File: src/rtl/pid_loop_sequencer_if.sv
// rtl/pid_loop_sequencer_if.sv - sensor handshake and PID datapath signals around the loop sequencer
interface pid_loop_sequencer_if;
  logic               sensor_req;
  logic               sensor_ack;
  logic signed [15:0] sensor_data;
  logic signed [15:0] pid_set_temp;
  logic signed [15:0] pid_curr_temp;
  logic               pid_step;
  logic signed [15:0] pid_control;

  modport master (
    output sensor_req, pid_set_temp, pid_curr_temp, pid_step,
    input  sensor_ack, sensor_data, pid_control
  );

  modport slave (
    input  sensor_req, pid_set_temp, pid_curr_temp, pid_step,
    output sensor_ack, sensor_data, pid_control
  );
endinterface

File: src/rtl/pid_loop_sequencer.sv
// rtl/pid_loop_sequencer.sv - one PID control iteration per sample period: sensor request, PID step, duty update
module pid_loop_sequencer #(
  parameter int SAMPLE_PERIOD = 100000,
  parameter int PID_LAT       = 3,
  parameter int TIMEOUT       = 1000,
  parameter int MAX_FAULTS    = 3
) (
  input  logic                 clk,
  input  logic                 reset,
  input  logic                 enable_i,
  input  logic                 fault_clr_i,
  input  logic signed [15:0]   set_temp_i,
  pid_loop_sequencer_if.master loop_if,
  output logic [15:0]          duty_out_o,
  output logic                 duty_valid_o,
  output logic                 fault_o,
  output logic                 overrun_o
);
  localparam int TICK_W = $clog2(SAMPLE_PERIOD);
  localparam int TMO_W  = $clog2(TIMEOUT + 1);
  localparam int SET_W  = $clog2(PID_LAT + 1);
  localparam int FLT_W  = $clog2(MAX_FAULTS + 1);

  typedef enum logic [2:0] {
    ST_IDLE, ST_WAIT_TICK, ST_REQ, ST_STEP, ST_SETTLE, ST_UPDATE, ST_FAULT
  } state_t;

  state_t             state_q;
  logic [TICK_W-1:0]  tick_q;
  logic [TMO_W-1:0]   tmo_q;
  logic [SET_W-1:0]   settle_q;
  logic [FLT_W-1:0]   fault_cnt_q;
  logic               sensor_req_q;
  logic               pid_step_q;
  logic               duty_valid_q;
  logic               fault_q;
  logic               overrun_q;
  logic signed [15:0] pid_set_q;
  logic signed [15:0] pid_curr_q;
  logic [15:0]        duty_q;

  logic               tick_run;
  logic               tick;
  logic               busy;
  logic [15:0]        duty_clamped;

  assign tick_run     = enable_i && (state_q != ST_FAULT);
  assign tick         = tick_run && (tick_q == TICK_W'(SAMPLE_PERIOD - 1));
  assign busy         = (state_q == ST_REQ) || (state_q == ST_STEP) ||
                        (state_q == ST_SETTLE) || (state_q == ST_UPDATE);
  assign duty_clamped = loop_if.pid_control[15] ? 16'd0 : $unsigned(loop_if.pid_control);

  // SETTLE spans PID_LAT-1 cycles so the duty_valid of UPDATE lands PID_LAT cycles after pid_step.
  always_ff @(posedge clk or posedge reset) begin
    if (reset) begin
      state_q      <= ST_IDLE;
      tick_q       <= '0;
      tmo_q        <= '0;
      settle_q     <= '0;
      fault_cnt_q  <= '0;
      sensor_req_q <= 1'b0;
      pid_step_q   <= 1'b0;
      duty_valid_q <= 1'b0;
      fault_q      <= 1'b0;
      overrun_q    <= 1'b0;
      pid_set_q    <= '0;
      pid_curr_q   <= '0;
      duty_q       <= '0;
    end else begin
      pid_step_q   <= 1'b0;
      duty_valid_q <= 1'b0;
      tick_q       <= (!tick_run || tick) ? '0 : tick_q + 1'b1;
      if (tick && busy)
        overrun_q <= 1'b1;
      if (fault_clr_i)
        overrun_q <= 1'b0;

      if (!enable_i && state_q != ST_FAULT) begin
        state_q      <= ST_IDLE;
        sensor_req_q <= 1'b0;
      end else begin
        case (state_q)
          ST_IDLE: state_q <= ST_WAIT_TICK;
          ST_WAIT_TICK: begin
            if (tick) begin
              state_q      <= ST_REQ;
              sensor_req_q <= 1'b1;
              tmo_q        <= '0;
            end
          end
          ST_REQ: begin
            if (loop_if.sensor_ack) begin
              pid_curr_q   <= loop_if.sensor_data;
              pid_set_q    <= set_temp_i;
              sensor_req_q <= 1'b0;
              fault_cnt_q  <= '0;
              pid_step_q   <= 1'b1;
              state_q      <= ST_STEP;
            end else if (tmo_q == TMO_W'(TIMEOUT - 1)) begin
              sensor_req_q <= 1'b0;
              fault_cnt_q  <= fault_cnt_q + 1'b1;
              if (fault_cnt_q == FLT_W'(MAX_FAULTS - 1)) begin
                state_q <= ST_FAULT;
                fault_q <= 1'b1;
                duty_q  <= '0;
              end else begin
                state_q <= ST_WAIT_TICK;
              end
            end else begin
              tmo_q <= tmo_q + 1'b1;
            end
          end
          ST_STEP: begin
            settle_q <= SET_W'(1);
            if (PID_LAT == 1) begin
              duty_q       <= duty_clamped;
              duty_valid_q <= 1'b1;
              state_q      <= ST_UPDATE;
            end else begin
              state_q <= ST_SETTLE;
            end
          end
          ST_SETTLE: begin
            if (settle_q == SET_W'(PID_LAT - 1)) begin
              duty_q       <= duty_clamped;
              duty_valid_q <= 1'b1;
              state_q      <= ST_UPDATE;
            end else begin
              settle_q <= settle_q + 1'b1;
            end
          end
          ST_UPDATE: state_q <= ST_WAIT_TICK;
          ST_FAULT: begin
            if (fault_clr_i) begin
              state_q     <= ST_IDLE;
              fault_q     <= 1'b0;
              fault_cnt_q <= '0;
            end
          end
          default: state_q <= ST_IDLE;
        endcase
      end
    end
  end

  assign loop_if.sensor_req    = sensor_req_q;
  assign loop_if.pid_step      = pid_step_q;
  assign loop_if.pid_set_temp  = pid_set_q;
  assign loop_if.pid_curr_temp = pid_curr_q;
  assign duty_out_o            = duty_q;
  assign duty_valid_o          = duty_valid_q;
  assign fault_o               = fault_q;
  assign overrun_o             = overrun_q;
endmodule

File: src/flat_wrapper.sv
// flat-port wrapper written by rule: the top's interface ports become plain ports
module pid_loop_sequencer_flat 
#(
  parameter int SAMPLE_PERIOD = 100000,
  parameter int PID_LAT       = 3,
  parameter int TIMEOUT       = 1000,
  parameter int MAX_FAULTS    = 3
)
  (clk, reset, enable_i, fault_clr_i, set_temp_i, duty_out_o, duty_valid_o, fault_o, overrun_o, loop_if_sensor_req, loop_if_pid_set_temp, loop_if_pid_curr_temp, loop_if_pid_step, loop_if_sensor_ack, loop_if_sensor_data, loop_if_pid_control);
  pid_loop_sequencer_if loop_if_i ();
  input  logic clk;
  input  logic reset;
  input  logic enable_i;
  input  logic fault_clr_i;
  input  logic signed [15:0] set_temp_i;
  output logic [15:0] duty_out_o;
  output logic duty_valid_o;
  output logic fault_o;
  output logic overrun_o;
  output wire logic [$bits(loop_if_i.sensor_req)-1:0] loop_if_sensor_req;
  output wire logic [$bits(loop_if_i.pid_set_temp)-1:0] loop_if_pid_set_temp;
  output wire logic [$bits(loop_if_i.pid_curr_temp)-1:0] loop_if_pid_curr_temp;
  output wire logic [$bits(loop_if_i.pid_step)-1:0] loop_if_pid_step;
  input wire logic [$bits(loop_if_i.sensor_ack)-1:0] loop_if_sensor_ack;
  input wire logic [$bits(loop_if_i.sensor_data)-1:0] loop_if_sensor_data;
  input wire logic [$bits(loop_if_i.pid_control)-1:0] loop_if_pid_control;
  assign loop_if_sensor_req = loop_if_i.sensor_req;
  assign loop_if_pid_set_temp = loop_if_i.pid_set_temp;
  assign loop_if_pid_curr_temp = loop_if_i.pid_curr_temp;
  assign loop_if_pid_step = loop_if_i.pid_step;
  assign loop_if_i.sensor_ack = loop_if_sensor_ack;
  assign loop_if_i.sensor_data = loop_if_sensor_data;
  assign loop_if_i.pid_control = loop_if_pid_control;
  pid_loop_sequencer #(.SAMPLE_PERIOD(SAMPLE_PERIOD), .PID_LAT(PID_LAT), .TIMEOUT(TIMEOUT), .MAX_FAULTS(MAX_FAULTS)) u_core (.clk(clk), .reset(reset), .enable_i(enable_i), .fault_clr_i(fault_clr_i), .set_temp_i(set_temp_i), .loop_if(loop_if_i), .duty_out_o(duty_out_o), .duty_valid_o(duty_valid_o), .fault_o(fault_o), .overrun_o(overrun_o));
endmodule
File: config.mk
export PLATFORM = ihp-sg13g2
export DESIGN_NAME = pid_loop_sequencer_flat
export DESIGN_NICKNAME = d
export VERILOG_FILES = /design/src/rtl/pid_loop_sequencer_if.sv /design/src/rtl/pid_loop_sequencer.sv /design/src/flat_wrapper.sv
export SDC_FILE = /design/constraint.sdc
export NUM_CORES = 1
export LEC_CHECK = 0
export BUFFER_PORTS_ARGS = -buffer_cell sg13g2_buf_2
export CORE_MARGIN = 20
export CORE_UTILIZATION = 40
export DETAILED_ROUTE_END_ITERATION = 8
export MAX_ROUTING_LAYER = Metal4
export PLACE_DENSITY = 0.76
export REMOVE_ABC_BUFFERS = 1
export SLEW_MARGIN = 10
export SYNTH_ARGS = -nofsm -noshare
export SYNTH_HDL_FRONTEND = slang
export SYNTH_SLANG_ARGS = --single-unit
File: constraint.sdc
create_clock -name clk -period 2.33 [get_ports clk]
set_input_delay 0.699 -clock clk [delete_from_list [all_inputs] [get_ports clk]]
set_output_delay 0.699 -clock clk [all_outputs]
set_load 0.02 [all_outputs]
# Yosys cells after proc, flatten, opt, wreduce, memory -nomap -nowiden
# Index checks and enable logic that the tools add are counted.
dict set report word_totals {
  regBits 87
  output_inout_bits 53
}
dict set report classes {
  n_addsub 4
  n_eq_ne 24
  muxes 43
  bitwise_logic 1
  reduce_logical 26
}
# operator n
set ops {}
lappend ops {{16-bit two-way mux} 4}
lappend ops {{16-bit case mux with 2 select lines} 1}
lappend ops {{10-bit two-way mux} 3}
lappend ops {{3-bit two-way mux} 7}
lappend ops {{10-bit case mux with 2 select lines} 1}
lappend ops {{3-bit case mux with 6 select lines} 1}
lappend ops {{17-bit by 1-bit adder with 17-bit output (second input constant)} 1}
lappend ops {{17-bit equality test (second input constant)} 1}
lappend ops {{17-bit two-way mux} 1}
lappend ops {{1-bit two-way mux} 16}
lappend ops {{15-bit two-way mux} 1}
lappend ops {{2-bit inequality test (second input constant)} 7}
lappend ops {{6-bit AND reduction} 2}
lappend ops {{10-bit by 1-bit adder with 10-bit output (second input constant)} 1}
lappend ops {{10-bit equality test (second input constant)} 1}
lappend ops {{2-bit nonzero test} 5}
lappend ops {{3-bit equality test (second input constant)} 3}
lappend ops {{3-bit inequality test (second input constant)} 3}
lappend ops {{3-bit AND reduction} 3}
lappend ops {{2-bit two-way mux} 4}
lappend ops {{2-bit case mux with 2 select lines} 2}
lappend ops {{4-bit AND reduction} 2}
lappend ops {{3-bit by 2-bit equality test with 1-bit output (second input constant)} 2}
lappend ops {{5-bit AND reduction} 1}
lappend ops {{other kinds (15)} 25}

# Depth between registers and ports, before layout
# Gate-level depths: netlist of run 1.
dict set report depth {
  word_depth 7
  depth_mapped 8
  ltp_nobuf 5
}

# Least setup slack after synthesis of run 1
# No wires, ideal clock.
dict set report synth_path {
  path_kind {in2reg}
  startpoint {input enable_i}
  endpoint {register u_core.tmo_q[3]}
  setup_ps 117
  arrival_time_ps 1646
  t_required_ps 2213
  setup_slack_ps 567
  path_stages 7
  n_path_buf 2
  path_cell_list {buf_2 -> nand2b_1 -> nor3_1 -> a22oi_1 -> buf_1 -> nor4_1 -> a21o_1}
}
dict set report synth_between {
  elab_chain_cells 4
  word_cells_on_any_way 7
}
# element line
set synth_lines {}
lappend synth_lines {{start: declaration} flat_wrapper.sv:13} ;# input logic enable_i;
lappend synth_lines {{1-bit logical AND / 1-bit zero test (equally long branches)} {pid_loop_sequencer.sv:47, pid_loop_sequencer.sv:78}}
lappend synth_lines {{1-bit logical AND (on tied branches)} {pid_loop_sequencer.sv:48, pid_loop_sequencer.sv:78}}
lappend synth_lines {{2-bit by 1-bit inequality test with 1-bit output (no line) / 1-bit inverter (equally long branches)} -}
lappend synth_lines {{5-bit AND reduction (no line) *} -}
lappend synth_lines {{end signal: assignment} pid_loop_sequencer.sv:110} ;# tmo_q <= tmo_q + 1'b1;
lappend synth_lines {{end: declaration} pid_loop_sequencer.sv:30} ;# logic [TMO_W-1:0] tmo_q;
# Every way passes the cells marked *; elsewhere a longest branch is shown, timed or not.
# A chain may end at the register's enable or synchronous reset.

# Final worst setup path of run 1
dict set report layout_path {
  startpoint {register u_core.tick_q[0]}
  endpoint {register u_core.tick_q[15]}
}
dict set report layout_between {
  elab_chain_cells 4
  word_cells_on_any_way 5
}
# element line
set layout_lines {}
lappend layout_lines {{start: declaration} pid_loop_sequencer.sv:29} ;# logic [TICK_W-1:0] tick_q;
lappend layout_lines {{start signal: assignment} pid_loop_sequencer.sv:72} ;# tick_q <= (!tick_run || tick) ? '0 : tick_q + 1'b1;
lappend layout_lines {{branches (longest 3 deep; another with 17-bit by 1-bit adder with 17-bit output)} -}
lappend layout_lines {{17-bit two-way mux *} pid_loop_sequencer.sv:72}
# Mark *: on every way between the ends.

==> flow_summary.json, run 1 <==
{
  "status": "complete, but fails checks",
  "violations": "max-fanout violations",
  "hpwl_um": 10900,
  "hold_path.class": "reg2reg",
  "synth_ff_type": "dfrbpq_1",
  "grt_max_degree": 17,
  "grt_pass1_wl_um": 21600,
  "relSlewSlack": 0.833,
  "drv_slew": 0,
  "gp_congestion": 0.717,
  "cts_setup_buffers": 0,
  "ff_latch_area_um2": 4210,
  "routed_wl_um": 13900,
  "via_count": 3087,
  "drc_errors": 0,
  "fp.dieW_um": 175,
  "seq_area_frac_synth": 0.578,
  "cts_root_buf": "buf_4",
  "insertedDiodeCount": 0,
  "ir_drop_v": 0.00470,
  "crit_path_end_kind": "register",
  "cts_tree": "built",
  "crit_type": "reg2reg",
  "drive_above_1_share": 0.262,
  "finClkSkew_ps": 3.50,
  "cts.sinks": 86,
  "hold_viol_final": 0,
  "grt_use_total": 0.0849,
  "required_ps": 2540,
  "synth_cell_types": 33,
  "period_share": 0.703,
  "avgViaCountPerCell": 6.03,
  "synthXorXnorAreaFrac": 0.0319,
  "synth_mux_area_frac": 0.118,
  "start_kind": "register",
  "final_cells": 512,
  "cts_hold_buf": 0,
  "clk_pin_slew_ps": 40,
  "multiInputGateArea_um2": 2830,
  "post_synth.cell_area_avg_um2": 19.9,
  "grt_pass1_vias": 3224,
  "first_iter_violations": 143,
  "leakagePower_nw": 621,
  "antenna_left": 0,
  "syn_inst": 366,
  "wl_per_cell_um": 27.1,
  "antenna_found_initial": 0,
  "clk_path_buf_depth": 2,
  "yosys_warnings": 1,
  "tap_cells": 0,
  "syn_area_um2": 7290,
  "numCtsBuffers": 17,
  "nets": 557,
  "htree_levels": 4,
  "p_per_area_nw_per_um2": 492,
  "synth_simple_gate_area_frac": 0.165,
  "cp.arrival_ps": 1850,
  "cp_max_fo": 7,
  "die_y_um": 175,
  "maxCapViolCount": 0,
  "fmax_mhz": 611,
  "worstMarginPinSlew_ps": 419,
  "final_cell_mix": "108 x buf_2, 86 x dfrbpq_1, 42 x mux2_1, 32 x o21ai_1, 30 x nor2_1",
  "drv_fanout": 1,
  "io_pins": 106,
  "final_common_cell": "buf_2",
  "fill_cells": 988,
  "placement.io_buffers": 104,
  "dr.pass1.iters": 4,
  "coreArea_um2": 17800,
  "period_needed_ps": 1640,
  "gr-total-overflow": 0,
  "setup_viol_count_final": 0,
  "place_inst": 485,
  "clk_latency_ps": 330,
  "fin_setup_tns_ps": 0,
  "start_util": 0.410,
  "synth_compound_area_frac": 0.0734,
  "rsz0062_at_grt": "no",
  "design.die.area_um2": 30600,
  "total_power_mw": 4.30,
  "area_delta_synth_final_pct": 19.9,
  "postCtsResizedCells": 0,
  "synth_comb_area_leader": "simple AND/OR/NAND/NOR gates",
  "fp-row-count": 35,
  "synth-seq-cells": 86,
  "r2r_slack_ps": 690
}
[per-stage QoR]
step           hold WS, ps  setup WS, ps   util  cell area, um^2
2_1_floorplan          269         -64.9      -             7110
3_3_place_gp           281           443  0.466             8290
3_5_place_dp           285           364  0.466             8290
4_1_cts                297           684  0.491             8740
5_1_grt                323           534  0.491             8740
6_report               294           693  0.491             8740
[report_power, final]
part           internal, mW  switching (mW)
Sequential             2.46           0.120
Clock                 0.530           0.378
Combinational         0.379           0.430
[layer usage]
layer,GRT usage,wire length [um],vias to the layer above
Metal5,-,0,-
Metal3,0.0986,6290,38
Metal4,0,177,0
Metal2,0.152,7380,1424
Metal1,-,-,1625
[cells by family (layout without fill, tap and decap cells)]
family,after synthesis,count (layout)
and+or+nand+nor,136,136
DFF,86,86
AOI/OAI and AO/OA,54,54
muxes,47,47
buffers and inverters,26,172
xor gates and xnor gates,16,16
other,1,1
[final timing paths]
path | startpoint | end | cells past startpoint
min | u_core.fault_o | u_core.fault_o | 2
max | u_core.tick_q[0] | u_core.tick_q[15] | 7
min reg2reg | u_core.fault_o | u_core.fault_o | 2
max in group asynchronous | reset | u_core.duty_out_o[6] | 5
min in group asynchronous | reset | u_core.loop_if.pid_curr_temp[12] | 2
max reg2reg | u_core.tick_q[0] | u_core.tick_q[15] | 7
[Yosys cell counts, drive strengths merged (10+ instances only)]
master  instances  area (um^2)
buf            16          180
nand3          14          127
o21ai          32          290
nand4          10          109
xor2           11          160
nand2b         18          163
inv            10         54.4
nor2           31          229
and2           20          181
a21oi          10         90.7
dfrbpq         86         4210
mux2           47          862
nand2          20          145
[layout make-up]
type | count | area share
clock inverters | 10 | 0.00623
repair buffers | 135 | 0.135
flip-flops and latches | 86 | 0.482
inverters | 10 | 0.00623
multi-input cells | 253 | 0.324
tie cells | 1 | 0.000831
clock buffers | 17 | 0.0449
[registers in the layout, summed over array words and instances, names as in the netlist, 2 cells and up]
signal,count
u_core.tick_q,17
u_core.loop_if.pid_curr_temp,16
u_core.loop_if.pid_set_temp,16
u_core.duty_out_o,15
u_core.tmo_q,10
u_core.state_q,3
u_core.fault_cnt_q,2
u_core.settle_q,2
[worst max-delay path, stage by stage, from the launching register on]
cell      delay (ps)
dfrbpq_1         230
nand4_1          330
nor2_1           340
nand3_1          140
nand2b_1          90
buf_1            150
buf_1            180
nor2_1            70
Power figures use the tool's default switching activity.
==> run 2, diff against run 1 <==
- ABC_AREA: unset -> 1
- PLACE_DENSITY: 0.76 -> 0.74
- clock period: 2.33 -> 1.69 ns (I/O delays scaled with it)
==> flow_summary.json, run 2 <==
{
  "tap_cells": 0,
  "status": "complete, but fails checks",
  "ir_drop_v": 0.0113,
  "startpoint": "u_core.tick_q[0]",
  "synthXorXnorAreaFrac": 0.00208,
  "top_register": "u_core.tick_q",
  "dr.pass1.iters": 4,
  "cp_max_fo": 4,
  "r2r_end": "u_core.tick_q[16]",
  "grt_pass1_vias": 3254,
  "grt_max_degree": 17,
  "largest_reg_flops": 17,
  "start_kind": "register",
  "synth_simple_gate_area_frac": 0.178,
  "endpoint": "u_core.tick_q[16]",
  "cp.arrival_ps": 1700,
  "drive_above_1_share": 0.249,
  "cts.sinks": 86,
  "clk_pin_slew_ps": 30,
  "syn_area_um2": 6970,
  "total_power_mw": 6.69,
  "synth_ff_type": "dfrbpq_1",
  "die_y_um": 172,
  "clk_latency_ps": 330,
  "synth_mux_area_frac": 0.0833,
  "hpwl_um": 10800,
  "fin_setup_tns_ps": 0,
  "relSlewSlack": 0.888,
  "synth_largest_area_cell": "dfrbpq_1",
  "htree_levels": 4,
  "coreArea_um2": 16900,
  "wl_metal2_um": 6860,
  "synth_cell_types": 27,
  "cts_root_buf": "buf_4",
  "final_cell_mix": "109 x buf_2, 86 x dfrbpq_1, 77 x inv_1, 44 x nor2_1",
  "fp.dieW_um": 172,
  "dr.max_layer_used": "Metal4",
  "hold_path.class": "reg2reg",
  "synth_area_leaders": "dfrbpq_1 60%, mux2_1 8.3%, inv_1 5.2%, nor2_1 4.7%, o21ai_1 4.2%",
  "placement.io_buffers": 104,
  "wl_per_cell_um": 24.2,
  "period_needed_ps": 1490,
  "routed_wl_um": 13300,
  "leakagePower_nw": 571,
  "wl_metal3_um": 6220,
  "dpl_cell_area_um2": 8150,
  "worstMarginPinSlew_ps": 281,
  "cts_setup_buffers": 0,
  "seq_area_frac_synth": 0.605,
  "yosys_warnings": 1,
  "post_synth.cell_area_avg_um2": 17.8,
  "antenna_left": 0,
  "netlist.area_leader.share": 0.605,
  "postCtsResizedCells": 0,
  "grt_use_total": 0.0853,
  "setup_viol_count_final": 0,
  "drc_errors": 0,
  "fmax_mhz": 671,
  "synth_most_common_cell": "dfrbpq_1",
  "antenna_found_initial": 0,
  "start_util": 0.412,
  "rsz0062_at_grt": "no",
  "fill_cells": 936,
  "area_delta_synth_final_pct": 23.5,
  "drv_fanout": 1,
  "route.metal4.wl_um": 231,
  "hold_viol_final": 0,
  "period_share": 0.882,
  "via_count": 3102,
  "synth_compound_area_frac": 0.0633,
  "fp-row-count": 34,
  "crit_path_end_kind": "register",
  "syn_inst": 391,
  "design_area_um2": 8600,
  "place_inst": 524,
  "first_iter_violations": 96,
  "design.die.area_um2": 29600,
  "final_cells": 551,
  "reg2reg_from": "u_core.tick_q[0]",
  "clk_path_buf_depth": 2,
  "avgViaCountPerCell": 5.63,
  "numCtsBuffers": 17,
  "grt_pass1_wl_um": 20500,
  "final_common_cell": "buf_2",
  "gp_congestion": 0.582,
  "post-route-util": 0.509,
  "cts_tree": "built",
  "cts_hold_buf": 0,
  "synth_comb_area_leader": "simple AND/OR/NAND/NOR gates",
  "r2r_slack_ps": 200,
  "violations": "max-fanout violations",
  "ff2ff_path_depth": 9,
  "drv_slew": 0,
  "insertedDiodeCount": 0,
  "synth_common_cells": "86 x dfrbpq_1, 67 x inv_1, 45 x nor2_1, 32 x mux2_1, 32 x o21ai_1",
  "io_pins": 106,
  "finClkSkew_ps": 5.63,
  "synth-seq-cells": 86,
  "gr-total-overflow": 0,
  "crit_type": "reg2reg",
  "required_ps": 1900,
  "p_per_area_nw_per_um2": 778,
  "maxCapViolCount": 0,
  "nets": 596
}
==> run 2: cell types whose count changed in the layout (fill, tap and decap cells not counted), moves of 8 or more <==
cell      delta
inv_1       +57
and2_1      -18
nand2b_1    -16
nor2_1      +14
nor3_1      +13
mux2_1      -10
nand3_1     +10
xor2_1      -10
nand2_1      +8
==> run 2: worst max-delay path, stage by stage, from the launching register on <==
cell and delay (ps):
dfrbpq_1 200, nand2_2 80, nor3_2 100, nand4_1 210, nor3_2 130, nand4_1 200, nor3_2 170, nand3_1 130
nand2_1 60, nor2b_2 90
==> run 2: worst min-delay path by stage <==
stage | from | end | slack [ps] | depth (start not counted)
floorplan | u_core.tick_q[0] | u_core.tick_q[0] | 260 | 1
global placement | u_core.tick_q[0] | u_core.tick_q[0] | 270 | 1
detailed placement | u_core.tick_q[0] | u_core.tick_q[0] | 270 | 1
CTS | u_core.tick_q[0] | u_core.tick_q[0] | 280 | 1
global route | fault_clr_i | u_core.overrun_o | 270 | 2
finish | u_core.tick_q[0] | u_core.tick_q[0] | 280 | 1
==> run 2: logic make-up (layout without fill, tap and decap cells) <==
| logic type | after synthesis | count (layout) |
|---|---|---|
| flops | 86 | 86 |
| mux | 32 | 32 |
| buf+inv | 78 | 238 |
| simple gates | 145 | 145 |
| compound gates | 48 | 48 |
| xor+xnor | 1 | 1 |
| other cells | 1 | 1 |
==> run 2: layout make-up <==
| type | instances | area, um^2 | share of cell area |
|---|---|---|---|
| tie | 1 | 7.26 | 0.000844 |
| multi-input combinational | 226 | 2280 | 0.265 |
| sequential | 86 | 4210 | 0.490 |
| clock buffer | 17 | 392 | 0.0456 |
| timing repair buffer | 144 | 1290 | 0.150 |
| inverter | 67 | 365 | 0.0424 |
| clock inverter | 10 | 54.4 | 0.00633 |
==> run 2: per-layer routing <==
layer | track usage | vias up
Metal5 | - | -
Metal4 | 0 | 0
Metal3 | 0.102 | 54
Metal2 | 0.149 | 1387
Metal1 | - | 1661
==> run 2: power breakdown <==
part / total (mW) / switching, mW / internal, mW
combinational: 1.61 / 0.912 / 0.698
sequential: 3.84 / 0.203 / 3.64
clock: 1.24 / 0.513 / 0.731
total: 6.69 / 1.63 / 5.07
==> run 2: per-stage QoR <==
step,hold WS (ps),worst slack [ps]
finish,280,200
floorplan,259,-513
CTS,284,160
detailed placement,271,89.7
global placement,270,138
global route,274,5.03
